--- config.mk ---
export PLATFORM = ihp-sg13g2
export DESIGN_NAME = fsm_run_gen
export DESIGN_NICKNAME = d
export VERILOG_FILES = /design/src/rtl/fsm_run_gen.sv
export SDC_FILE = /design/constraint.sdc
export NUM_CORES = 1
export LEC_CHECK = 0
export BUFFER_PORTS_ARGS = -buffer_cell sg13g2_buf_4
export CORE_AREA = 25 25 88 91
export DETAILED_ROUTE_END_ITERATION = 8
export DIE_AREA = 0 0 113 116
export PLACE_DENSITY = 0.5
export SYNTH_ARGS = -nofsm -noshare
export SYNTH_HDL_FRONTEND = slang
export SYNTH_SLANG_ARGS = --single-unit
--- constraint.sdc ---
create_clock -name clk -period 1.3 [get_ports clk]
set_input_delay 0.13 -clock clk [delete_from_list [all_inputs] [get_ports clk]]
set_output_delay 0.13 -clock clk [all_outputs]
set_load 0.02 [all_outputs]
--- src/rtl/fsm_run_gen.sv ---
// fsm_run_gen: run-length line generator.
// Accepts a request with a run length, drives x_out high for exactly that many
// cycles, then holds it low for GAP guard cycles before it will take another
// request. A completion pulse (done) marks the first guard cycle; aborted
// accompanies it when the run was cut short by abort.
// Optional build macro FSM_RUN_GEN_BACK_TO_BACK_EN: when defined, req_ready is
// also raised in the last guard cycle so a new run can follow with no idle cycle.
module fsm_run_gen #(
    parameter int LEN_W = 4,
    parameter int GAP   = 2
) (
    input  logic             clk,
    input  logic             rst,
    input  logic             req_valid,
    input  logic [LEN_W-1:0] req_len,
    output logic             req_ready,
    input  logic             abort,
    output logic             x_out,
    output logic             done,
    output logic             aborted
);

    localparam int GAP_W = $clog2(GAP + 1);
    localparam logic [GAP_W-1:0] GAP_LOAD = GAP_W'(GAP);
    localparam logic [GAP_W-1:0] GAP_ONE  = GAP_W'(1);
    localparam logic [LEN_W-1:0] LEN_ZERO = {LEN_W{1'b0}};
    localparam logic [LEN_W-1:0] LEN_ONE  = LEN_W'(1);

    typedef enum logic [1:0] {
        ST_IDLE = 2'd0,
        ST_HIGH = 2'd1,
        ST_GAP  = 2'd2
    } state_t;

    state_t           state_r;
    state_t           state_s;
    logic [LEN_W-1:0] run_cnt_r;   // high cycles remaining, including the current one
    logic [LEN_W-1:0] run_cnt_s;
    logic [GAP_W-1:0] gap_cnt_r;   // guard cycles remaining, including the current one
    logic [GAP_W-1:0] gap_cnt_s;
    logic             start_s;
    logic             x_out_s;
    logic             req_ready_s;
    logic             done_s;
    logic             aborted_s;

    // Next-state, counter and next-output logic; outputs are computed for the
    // upcoming cycle so they can be registered without adding latency.
    always_comb begin
        state_s     = state_r;
        run_cnt_s   = run_cnt_r;
        gap_cnt_s   = gap_cnt_r;
        done_s      = 1'b0;
        aborted_s   = 1'b0;
        x_out_s     = 1'b0;
        req_ready_s = 1'b0;

        // req_ready is only ever high in a state that may accept, so the
        // handshake alone decides acceptance.
        start_s = req_valid && req_ready;

        if (start_s) begin
            if (req_len != LEN_ZERO) begin
                state_s   = ST_HIGH;
                run_cnt_s = req_len;
            end else begin
                // Zero-length run: skip straight to the guard gap and complete.
                state_s   = ST_GAP;
                gap_cnt_s = GAP_LOAD;
                done_s    = 1'b1;
            end
        end else begin
            case (state_r)
                ST_IDLE: begin
                    state_s = ST_IDLE;
                end
                ST_HIGH: begin
                    if (abort) begin
                        state_s   = ST_GAP;
                        gap_cnt_s = GAP_LOAD;
                        done_s    = 1'b1;
                        aborted_s = 1'b1;
                    end else if (run_cnt_r == LEN_ONE) begin
                        state_s   = ST_GAP;
                        gap_cnt_s = GAP_LOAD;
                        done_s    = 1'b1;
                    end else begin
                        run_cnt_s = run_cnt_r - LEN_ONE;
                    end
                end
                ST_GAP: begin
                    if (gap_cnt_r == GAP_ONE) begin
                        state_s = ST_IDLE;
                    end else begin
                        gap_cnt_s = gap_cnt_r - GAP_ONE;
                    end
                end
                default: begin
                    state_s = ST_IDLE;
                end
            endcase
        end

        x_out_s = (state_s == ST_HIGH);
`ifdef FSM_RUN_GEN_BACK_TO_BACK_EN
        req_ready_s = (state_s == ST_IDLE) ||
                      ((state_s == ST_GAP) && (gap_cnt_s == GAP_ONE));
`else
        req_ready_s = (state_s == ST_IDLE);
`endif
    end

    // State, counters and registered outputs; reset wins over everything.
    always_ff @(posedge clk) begin
        if (rst) begin
            state_r   <= ST_IDLE;
            run_cnt_r <= LEN_ZERO;
            gap_cnt_r <= {GAP_W{1'b0}};
            x_out     <= 1'b0;
            req_ready <= 1'b1;
            done      <= 1'b0;
            aborted   <= 1'b0;
        end else begin
            state_r   <= state_s;
            run_cnt_r <= run_cnt_s;
            gap_cnt_r <= gap_cnt_s;
            x_out     <= x_out_s;
            req_ready <= req_ready_s;
            done      <= done_s;
            aborted   <= aborted_s;
        end
    end

endmodule

After elaboration in Yosys (flattened, before gate mapping)
Index checks and enable logic that the tools add are counted.
{"block": "op_classes", "addsub": 2, "eq_ne": 11, "muxes": 23, "bitwise_logic": 1, "reduce_logical": 8}
{"operator": "$mux W2", "count": 10}
{"operator": "$mux W4", "count": 5}
{"operator": "$pmux W2 S2", "count": 2}
{"operator": "$reduce_and A4 Y1", "count": 2}
{"operator": "$eq A2 B1 Y1 const B", "count": 3}
{"operator": "$mux W1", "count": 6}
{"operator": "$eq A4 B1 Y1 const B", "count": 1}
{"operator": "$ne A2 B1 Y1 const B", "count": 2}
{"operator": "$ne A2 B2 Y1 const B", "count": 2}
{"operator": "$ne A4 B4 Y1 const B", "count": 1}
{"operator": "$reduce_bool A4 Y1", "count": 1}
{"operator": "$sub A4 B1 Y4 const B", "count": 1}
{"operator": "$ne A3 B3 Y1 const B", "count": 1}
{"operator": "$reduce_bool A3 Y1", "count": 1}
{"operator": "$reduce_or A3 Y1", "count": 1}
{"operator": "$eq A2 B2 Y1 const B", "count": 1}
{"operator": "$logic_not A2 Y1", "count": 1}
{"operator": "$reduce_bool A2 Y1", "count": 1}
{"operator": "$sub A2 B1 Y2 const B", "count": 1}
{"operator": "$logic_and A1 B1 Y1", "count": 1}
{"operator": "$not A1 Y1", "count": 1}
{"block": "word_totals", "reg_bits": 12, "in_bits": 8, "output_inout_bits": 4}

Logic depth before layout (Yosys ltp)
Gate-level depths: netlist of the first run.
{"block": "logic_depth", "ltp_word": 6, "ltp_mapped": 5, "depth_no_buf": 5}

Least setup slack after synthesis of the first run
OpenSTA, ideal clock, no wires.
{"block": "synth_path", "kind": "reg2reg", "startpoint": "register req_ready", "endpoint": "register run_cnt_r[3]", "setup_ns": 0.121, "t_arrival_ns": 0.818, "required_ns": 1.179, "setup_slack_ns": 0.361, "path_stages_with_launch": 6, "n_path_buf": 0, "period_less_slack_ns": 0.939, "cell_sequence": "dfrbpq_1 -> nand2_2 -> and3_2 -> nand4_1 -> mux2_1 -> a21oi_2"}
{"block": "synth_via", "elab_chain_cells": 3, "word_cells_on_any_way": 7}
{"element": "start: declaration", "line": "16", "rtl": "output logic req_ready,"}
{"element": "start signal: assignment", "line": "128", "rtl": "req_ready <= req_ready_s;"}
{"element": "$logic_and A1 B1 Y1 *", "line": "60", "rtl": "start_s = req_valid && req_ready;"}
{"element": "$ne A2 B1 Y1 (no source line) (tied with other cells)"}
{"element": "$reduce_and A4 Y1 (no source line)"}
{"element": "end signal: assignment", "line": "125", "rtl": "run_cnt_r <= run_cnt_s;"}
{"element": "end: declaration", "line": "37", "rtl": "logic [LEN_W-1:0] run_cnt_r;"}
Mark *: on every way between the ends. The rest lies on a longest branch, timed or not.
A chain may end at the register's enable or synchronous reset.

Worst setup path in the final report of the first run
{"block": "layout_path", "startpoint": "register req_ready", "endpoint": "register gap_cnt_r[0]"}
{"block": "layout_via", "elab_chain_cells": 3, "word_cells_on_any_way": 7}
{"element": "$logic_and A1 B1 Y1 *", "line": "60"}
{"element": "$ne A4 B4 Y1 (no source line) (tied with other cells)"}
{"element": "$reduce_and A4 Y1 (no source line)"}
{"element": "end signal: assignment", "line": "118", "rtl": "gap_cnt_r <= {GAP_W{1'b0}};"}
{"element": "end signal: assignment", "line": "126", "rtl": "gap_cnt_r <= gap_cnt_s;"}
{"element": "end: declaration", "line": "39", "rtl": "logic [GAP_W-1:0] gap_cnt_r;"}
Marked as above.

==> impl_metrics.csv, run 1 <==
group,metric,value,unit
outcome,status,"finished, final reports clean",
synth,yosysTopAreaCellShare,49.67,%
synth,ys_warn_count,1,
cells_and_area,nFillCells,273,
clock_tree,cts_tree,"done",
floorplanning,start_util,27.06,%
pwr,power_leakage,0.1702,uW
sta,tns,0,ns
sta,relSlewSlack,91.18,%
clock_tree,cts.path.max_buffers,2,
drt,drt-total-wl,1.832,mm
drt,vias_per_cell,5.483,
synth,synth_area,1085,sq um
pwr,p_per_area,520.1,nW/um^2
sta,finalClockSkew,0.004711,ns
sta,fmax,982.5,MHz
sta,drv_fanout,0,
grt,antenna_found_initial,0,
clock_tree,cts_setup_buffers,0,
grt,grt_usage,2.239,%
synth,yosys.area.top_type,"dfrbpq_1",
drt,drt_iter0_drc,26,
placed_design,port_buffers,11,
floorplanning,io_pins,12,
synth,synth_cell_types,26,
floorplanning,tap_cells,0,
worst_setup_path,endpoint_kind,"flip-flop",
sta,grt_setup_unrepaired,"no",
worst_setup_path,max_stage_delay,0.22,ns
worst_setup_path,crit_arrival,1.06,ns
clock_tree,cts_root_buf,"buf_2",
worst_hold_path,hold_path.class,"in -> reg",
cells_and_area,syn_to_final_growth,25.08,%
floorplanning,fp.dieH,116,um
worst_setup_path,worst_setup_path_start_kind,"flip-flop",
drt,vias,488,
sta,hold_viol,0,
sta,worstMarginPinSlew,0.2212,ns
worst_setup_path,cp_cell_sequence,"nand2_2, and3_2, a22oi_1, nand3_1, a21oi_1",
drt,drc,0,
placed_design,finalWeightedCongestion,0.4825,
pwr,max-vdd-ir-drop,2172,uV
grt,grt_pass1_vias,546,
sta,slew_violations,0,
clock_tree,clkSinkCount,11,
cells_and_area,stdcell_count,89,
worst_setup_path,crit_fanout,8,
sta,period_needed,1.018,ns
synth,syn_area_per_cell,17.22,sq um
synth,synthTopCellsByArea,"dfrbpq_1 50%, mux2_1 5.0%, a21oi_2 4.0%",
sta,setup_viol,0,
sta,fin_crit_sh,78.29,%
clock_tree,clkTransAtPathRegs,0.07,ns
worst_setup_path,crit_buf_inv,0,
grt,grt_pass1_wl,3.124,mm
clock_tree,postCtsHoldBufs,0,
worst_setup_path,crit_slowest_cell,"dfrbpq_1",
grt,grt_start_max_net_pins,9,
cells_and_area,antennaDiodeCount,0,
worst_setup_path,criticalPathCategory,"reg -> reg",
placed_design,hpwl,1.536,mm
synth,ys_seq_elements,11,
cells_and_area,drive_gt1_share,26.97,%
drt,first_pass_iters,4,
cells_and_area,final_net_count,98,
worst_setup_path,cp.required,1.35,ns
clock_tree,htreeDepth,1,
worst_setup_path,worst_path_dominant_cell_family,"simple AND/OR/NAND/NOR gates",
grt,overflow,0,
floorplanning,rows,17,
floorplanning,die_area,13110,sq um
floorplanning,coreArea,4010,sq um
placed_design,place_inst,85,
synth,synth_flop_cell,"dfrbpq_1",
cells_and_area,final_cell_mix,"11 x dfrbpq_1, 11 x tiehi, 11 x buf_4, 6 x nor2_1, 5 x inv_1",
flow_run,cap_viol_max_count,0,
synth,synth_seq_area_share,49.67,%
floorplanning,die_x,113,um
synth,synthCells,63,
clock_tree,post_cts_resized,0,
drt,drtAntennaViolNets,0,
drt,wl_per_cell,20.58,um
clock_tree,clock_latency,0.16,ns
clock_tree,numCtsBuffers,3,
==> sequential cells by signal (all words and copies together), names as in the netlist <==
name / flops
aborted: 1
done: 1
gap_cnt_r: 2
req_ready: 1
run_cnt_r: 4
state_r: 2
==> layout make-up <==
class                   count  area, sq um  area share, %
inverters                   5        29.03          2.139
clock buffers               3        27.22          2.005
flip-flops and latches     11        538.9          39.71
repair buffers             12        166.9          12.30
multi-input cells          46        509.8          37.57
clock inverters             1        5.443         0.4011
tie cells                  11        79.83          5.882
==> synth_stat cells, types with 2 or more instances <==
master / n
a21oi_1: 4
and2_1: 2
nor4_2: 2
nand3_1: 3
a21oi_2: 3
nor3_1: 3
o21ai_1: 4
nor2_1: 6
inv_1: 4
mux2_1: 3
dfrbpq_1: 11
nand2_1: 4
==> metal layers <==
metal	routed length (um)	track usage (%)	vias to the layer above	share of wire, %
Metal4	0	0	0	0
Metal2	992	5.204	213	54
Metal1	-	-	275	-
Metal3	839	3.863	0	46
Metal5	0	0	-	0
==> stage by stage <==
| stage | worst slack (ns) | util, % | cell area, sq um | hold WS, ns | total power [uW] |
|---|---|---|---|---|---|
| final | 0.2822 | 33.85 | 1357 | 0.09842 | 705.9 |
| after global routing | 0.1947 | 33.85 | 1357 | 0.08153 | 740.7 |
| after CTS | 0.2765 | 33.85 | 1357 | 0.09228 | 713.3 |
| after detailed placement | 0.2965 | 33.03 | 1325 | 0.2792 | 597.5 |
| after global placement | 0.3075 | 33.03 | 1325 | 0.2792 | 597.9 |
| after floorplan | 0.3605 | - | 1158 | 0.1799 | 559.0 |
==> kinds of logic after synthesis <==
family | Yosys count | synth area share (%)
DFF | 11 | 49.67
buffers and inverters | 5 | 2.676
other | 1 | 0.6689
muxes | 4 | 6.856
AOI/OAI and AO/OA | 14 | 14.21
and+or+nand+nor | 28 | 25.92
==> worst register-to-register path: cells and delay by family, from the launching register on <==
kind | cells | stage delay, ns
flops | 1 | 0.22
compound gates | 2 | 0.26
simple gates | 3 | 0.42
==> power breakdown <==
group | internal [uW] | switching [uW]
sequential | 481 | 12.7
combinational | 45.9 | 49.5
clock | 48.4 | 68.6
total | 575 | 131
==> worst paths after layout <==
path                              startpoint  cells past startpoint      endpoint  slack (ns)
worst max-delay path               req_ready                      5  gap_cnt_r[0]        0.28
worst max register to register     req_ready                      5  gap_cnt_r[0]        0.28
worst min-delay path                     rst                      2  gap_cnt_r[0]         0.1
worst min register to register  gap_cnt_r[1]                      2  gap_cnt_r[1]        0.32
Note: power is estimated with default switching activity, not from simulation.
==> run 2: changes to the inputs <==
Settings changed: ABC_AREA set to 1, PLACE_DENSITY 0.5 to 0.54.
Clock period 1.3 ns to 0.9 ns, I/O delays scaled along.
==> impl_metrics.csv, run 2 <==
group,metric,value,unit
synth,syn_area_per_cell,13.69,sq um
synth,synth_simple_gate_area_share,37.44,%
worst_setup_path,endpoint_kind,"flip-flop",
floorplanning,io_pins,12,
worst_setup_path,r2r_slack,0.03,ns
sta,drv_fanout,0,
placed_design,finalWeightedCongestion,0.4611,
floorplanning,die_x,113,um
cells_and_area,largest_reg_flops,4,
floorplanning,tap_cells,0,
worst_setup_path,criticalPathCategory,"reg -> reg",
cells_and_area,top_regs,"run_cnt_r x4, gap_cnt_r x2, state_r x2",
sta,fin_crit_sh,97.13,%
worst_hold_path,hp-start,"rst",
pwr,max-vdd-ir-drop,2551,uV
synth,yosysMostFrequentCell,"nand2_1",
drt,vias_per_cell,4.664,
worst_hold_path,holdPathStages,2,
floorplanning,die_area,13110,sq um
drt,drc,0,
clock_tree,clock_latency,0.16,ns
worst_setup_path,r2r-end,"run_cnt_r[2]",
worst_setup_path,crit_fanout,4,
clock_tree,htreeDepth,1,
synth,synthTopCellsByArea,"dfrbpq_1 46%, nand2_1 9.9%, nor2_1 8.0%",
cells_and_area,nFillCells,269,
sta,fmax,1144,MHz
sta,whs,0.06865,ns
synth,yosysTopAreaCellShare,45.76,%
cells_and_area,layout_commonest_cell,"nand2_1",
grt,overflow,0,
sta,slew_violations,0,
worst_setup_path,cp.required,0.95,ns
clock_tree,postCtsHoldBufs,0,
synth,synthMuxAreaShare,0,%
synth,synth_flop_cell,"dfrbpq_1",
pwr,p_per_area,743.1,nW/um^2
cells_and_area,largest-register,"run_cnt_r",
worst_hold_path,hold_path.class,"in -> reg",
sta,period_needed,0.8742,ns
worst_setup_path,crit_arrival,0.92,ns
placed_design,port_buffers,11,
clock_tree,clkSinkCount,11,
cells_and_area,drive_gt1_share,34.43,%
cells_and_area,antennaDiodeCount,0,
placed_design,dpl_cell_area,1417,sq um
drt,vias,569,
sta,grt_setup_unrepaired,"yes",
grt,grt_usage,2.301,%
synth,synthXorXnorAreaFrac,2.465,%
cells_and_area,syn_to_final_growth,33.59,%
placed_design,hpwl,1.668,mm
floorplanning,rows,17,
clock_tree,cts_root_buf,"buf_2",
worst_setup_path,r2r-start,"run_cnt_r[1]",
pwr,p_total,1169,uW
worst_setup_path,worst_setup_path_start_kind,"flip-flop",
drt,first_pass_iters,4,
drt,drt-total-wl,2.145,mm
flow_run,cap_viol_max_count,0,
grt,antenna_found_initial,0,
worst_setup_path,ff2ff_path_depth,8,
worst_hold_path,hold_end,"done",
sta,relSlewSlack,94.79,%
grt,grt_start_max_net_pins,9,
cells_and_area,final_net_count,131,
synth,ys_warn_count,1,
outcome,status,"finished, final reports clean",
floorplanning,fp.dieH,116,um
cells_and_area,final_cell_mix,"14 x nand2_1, 12 x buf_4, 11 x tiehi, 11 x buf_1, 10 x nor2_2",
clock_tree,cts_tree,"done",
sta,hold_viol,0,
synth,yosys.area.top_type,"dfrbpq_1",
drt,drtAntennaViolNets,0,
drt,drt_iter0_drc,42,
clock_tree,clkTransAtPathRegs,0.06,ns
floorplanning,start_util,29.37,%
sta,finalClockSkew,0.005332,ns
clock_tree,numCtsBuffers,3,
grt,grt_pass1_wl,3.326,mm
synth,ys_seq_elements,11,
synth,synth_comb_area_leader,"simple AND/OR/NAND/NOR gates",
synth,synth_compound_area_share,6.934,%
synth,synth_seq_area_share,45.76,%
grt,grt_pass1_vias,547,
cells_and_area,fin_area,1573,sq um
sta,worstMarginPinSlew,0.1306,ns
clock_tree,cts.path.max_buffers,2,
pwr,power_leakage,0.1586,uW
synth,synthCells,86,
drt,wl_per_cell,17.58,um
sta,setup_viol,0,
floorplanning,coreArea,4010,sq um
synth,synth_area,1178,sq um
synth,ys_top_cells_by_count,"16 x nand2_1, 13 x nor2_1, 11 x dfrbpq_1",
synth,synth_cell_types,20,
==> run 2: cell types whose count changed after synthesis, sizes merged, moves of 3 or more <==
cell and change:
inv +5, mux2 -4, nand2 +15, nand3 +5, nor2 +10, nor3 -4, nor4 -3
==> run 2: routing by layer <==
layer | wire, um | track usage [%] | part of all wire (%) | vias to the layer above
Metal1 | - | - | - | 336
Metal3 | 794 | 3.471 | 37 | 10
Metal2 | 1323 | 5.977 | 62 | 223
Metal5 | 0 | 0 | 0 | -
Metal4 | 26 | 0 | 1.2 | 0
==> run 2: critical path, stage by stage (launching register included) <==
cell and delay [ns]:
dfrbpq_2 0.21, nor2_1 0.09, nand2_2 0.08, nand3_1 0.08
nand2_2 0.08, buf_1 0.08, nand3_1 0.04, nand2_1 0.05
nor2b_1 0.05
==> run 2: worst max path at each step <==
stage                 start           end  slack [ns]  cells past startpoint
5_1_grt           req_ready     req_ready       -0.04                      8
4_1_cts           req_ready     req_ready       0.009                      8
3_3_place_gp      req_ready     req_ready        0.03                      8
3_5_place_dp      req_ready     req_ready        0.03                      8
6_report       run_cnt_r[1]  run_cnt_r[2]        0.03                      8
2_1_floorplan     req_ready     req_ready        0.03                      7
==> run 2: cell type report <==
| class | count | area [sq um] | area share, % |
|---|---|---|---|
| multi-input combinational | 63 | 595.1 | 37.83 |
| sequential | 11 | 547.9 | 34.83 |
| timing repair buffer | 23 | 254.0 | 16.15 |
| tie | 11 | 79.83 | 5.075 |
| inverter | 10 | 63.50 | 4.037 |
| clock buffer | 3 | 27.22 | 1.730 |
| clock inverter | 1 | 5.443 | 0.3460 |
==> run 2: repair_timing <==
action	4_1_cts	5_1_grt
gates resized for setup	0	20
setup endpoints to repair	0	8
endpoints found under the hold margin	0	0
setup buffers	0	8
==> run 2: logic make-up after synthesis <==
| family | Yosys count |
|---|---|
| AOI/OAI and AO/OA | 9 |
| xor gates and xnor gates | 2 |
| buffers and inverters | 11 |
| DFF | 11 |
| other | 1 |
| and+or+nand+nor | 52 |
==> run 2: report_power, final <==
part           internal, uW  switching, uW  total, uW
registers               718           22.1        740
logic                   120            137        257
clock network          70.0            102        172
==> run 2: metrics by stage <==
step	std cells	utilization [%]	setup TNS (ns)	setup WS, ns
after floorplan	96	-	0	0.03196
after global placement	110	35.34	0	0.03153
after detailed placement	110	35.34	0	0.02904
after CTS	114	36.15	0	0.009317
after global routing	122	39.23	-0.2148	-0.04055
final	122	39.23	0	0.02581
==> run 3: changes to the inputs <==
Settings changed: ABC_AREA 1 to unset, PLACE_DENSITY 0.54 to 0.5.
Clock period 0.9 ns to 1.1 ns, I/O delays scaled along.
==> impl_metrics.csv, run 3 (synthesized netlist as in run 1, its figures left out) <==
group,metric,value,unit
drt,drc,0,
pwr,p_per_area,613.1,nW/um^2
cells_and_area,antennaDiodeCount,0,
cells_and_area,stdcell_count,91,
cells_and_area,final_cell_mix,"11 x dfrbpq_1, 11 x tiehi, 11 x buf_4, 6 x nor2_1, 5 x inv_1",
worst_setup_path,max_stage_delay,0.24,ns
sta,relSlewSlack,91.72,%
sta,hold_viol,0,
sta,drv_fanout,0,
drt,vias,505,
worst_setup_path,criticalPathCategory,"reg -> reg",
placed_design,finalWeightedCongestion,0.4808,
cells_and_area,top_regs,"run_cnt_r x4, gap_cnt_r x2, state_r x2",
worst_setup_path,crit_slowest_cell,"dfrbpq_1",
sta,period_needed,0.9959,ns
floorplanning,coreArea,4010,sq um
clock_tree,numCtsBuffers,3,
clock_tree,clkTransAtPathRegs,0.07,ns
pwr,p_sw,160.7,uW
floorplanning,rows,17,
cells_and_area,drive_gt1_share,26.37,%
floorplanning,start_util,27.06,%
cells_and_area,nFillCells,279,
placed_design,hpwl,1.520,mm
grt,grt_usage,2.223,%
worst_setup_path,cp.required,1.15,ns
worst_hold_path,holdPathStages,2,
floorplanning,die_x,113,um
drt,drt_iter0_drc,22,
drt,vias_per_cell,5.549,
grt,overflow,0,
pwr,combPwrFrac,13.7,%
drt,drt-total-wl,1.916,mm
grt,grt_start_max_net_pins,9,
drt,drtAntennaViolNets,0,
sta,fmax,1004,MHz
grt,grt_pass1_vias,492,
placed_design,port_buffers,11,
cells_and_area,final_net_count,100,
floorplanning,tap_cells,0,
cells_and_area,largest_reg_flops,4,
sta,slew_violations,0,
clock_tree,cts_tree,"done",
sta,worstMarginPinSlew,0.2075,ns
cells_and_area,syn_to_final_growth,26.42,%
clock_tree,clock_latency,0.17,ns
pwr,p_seq_share,69.2,%
floorplanning,die_area,13110,sq um
clock_tree,post_cts_resized,0,
cells_and_area,largest-register,"run_cnt_r",
pwr,power.internal,680.1,uW
sta,fin_crit_sh,90.54,%
sta,setup_viol,0,
worst_setup_path,crit_fanout,6,
worst_hold_path,hold_path.class,"in -> reg",
worst_setup_path,worst_setup_path_start_kind,"flip-flop",
sta,finalClockSkew,0.003410,ns
pwr,pwr-share-clk,17.1,%
pwr,p_sw_share,19.11,%
flow_run,cap_viol_max_count,0,
worst_setup_path,cp_cell_sequence,"nor2b_1, a21o_1, a22oi_1, mux2_1, a21oi_1",
grt,antenna_found_initial,0,
clock_tree,cts_root_buf,"buf_2",
worst_setup_path,endpoint_kind,"flip-flop",
worst_setup_path,ff2ff_path_depth,5,
pwr,max-vdd-ir-drop,3603,uV
drt,first_pass_iters,4,
clock_tree,htreeDepth,1,
sta,whs,0.07789,ns
placed_design,place_inst,85,
grt,grt_pass1_wl,3.009,mm
worst_setup_path,crit_arrival,1.05,ns
outcome,status,"finished, final reports clean",
pwr,power_leakage,0.1684,uW
floorplanning,fp.dieH,116,um
drt,wl_per_cell,21.05,um
clock_tree,clkSinkCount,11,
clock_tree,postCtsHoldBufs,0,
clock_tree,cts.path.max_buffers,2,
floorplanning,io_pins,12,
==> run 3: changes by cell type in the layout (fill, tap and decap cells not counted), sizes merged, moves of 3 or more <==
cell | previous run | this run
nand2 | 20 | 5
nor2 | 16 | 6
buf | 26 | 17
inv | 11 | 6
nand3 | 8 | 3
mux2 | 0 | 4
nor3 | 0 | 4
nor4 | 0 | 3
==> run 3: layer usage <==
| layer | vias to the layer above | wire (um) | global-route usage [%] |
|---|---|---|---|
| Metal1 | 280 | - | - |
| Metal2 | 223 | 1079 | 5.591 |
| Metal3 | 2 | 834 | 3.499 |
| Metal4 | 0 | 2 | 0 |
| Metal5 | - | 0 | 0 |
==> run 3: critical path: cells and delay by family (launching register included) <==
kind,cells,cell delay [ns]
compound gates,3,0.33
flops,1,0.24
simple gates,1,0.16
mux,1,0.15
==> run 3: cell type report <==
cell class / count / area (sq um) / area share [%]
sequential: 11 / 538.9 / 39.29
multi-input combinational: 46 / 509.8 / 37.17
timing repair buffer: 14 / 181.4 / 13.23
tie: 11 / 79.83 / 5.820
inverter: 5 / 29.03 / 2.116
clock buffer: 3 / 27.22 / 1.984
clock inverter: 1 / 5.443 / 0.3968
==> run 3: worst paths after layout <==
kind / endpoint / startpoint / slack [ns]
worst max-delay path: gap_cnt_r[1] / run_cnt_r[0] / 0.10
worst min-delay path: gap_cnt_r[0] / rst / 0.08
worst max register to register: gap_cnt_r[1] / run_cnt_r[0] / 0.10
worst min register to register: gap_cnt_r[1] / gap_cnt_r[1] / 0.32
==> run 3: power by group through the flow <==
stage	Combinational [uW]	Sequential, uW	Clock, uW
2_1_floorplan	67.4	593	0
3_3_place_gp	114	592	0
3_5_place_dp	113	593	0
4_1_cts	114	581	154
5_1_grt	129	583	165
6_report	115	582	144
==> run 3: timing repair <==
item | in CTS | in global routing
setup buffers | 0 | 2
setup endpoints to repair | 0 | 1
endpoints found under the hold margin | 0 | 0
==> run 3: per-stage QoR <==
stage               power [uW]  instance area, sq um  util [%]  setup slack [ns]  setup TNS [ns]
CTS                      849.1                  1357     33.85           0.07043               0
finish                   841.0                  1372     34.21            0.1041               0
global placement         706.4                  1325     33.03            0.1079               0
floorplan                660.6                  1158         -            0.1605               0
detailed placement       706.0                  1325     33.03           0.09714               0
global route             877.8                  1372     34.21         -0.002793       -0.002793
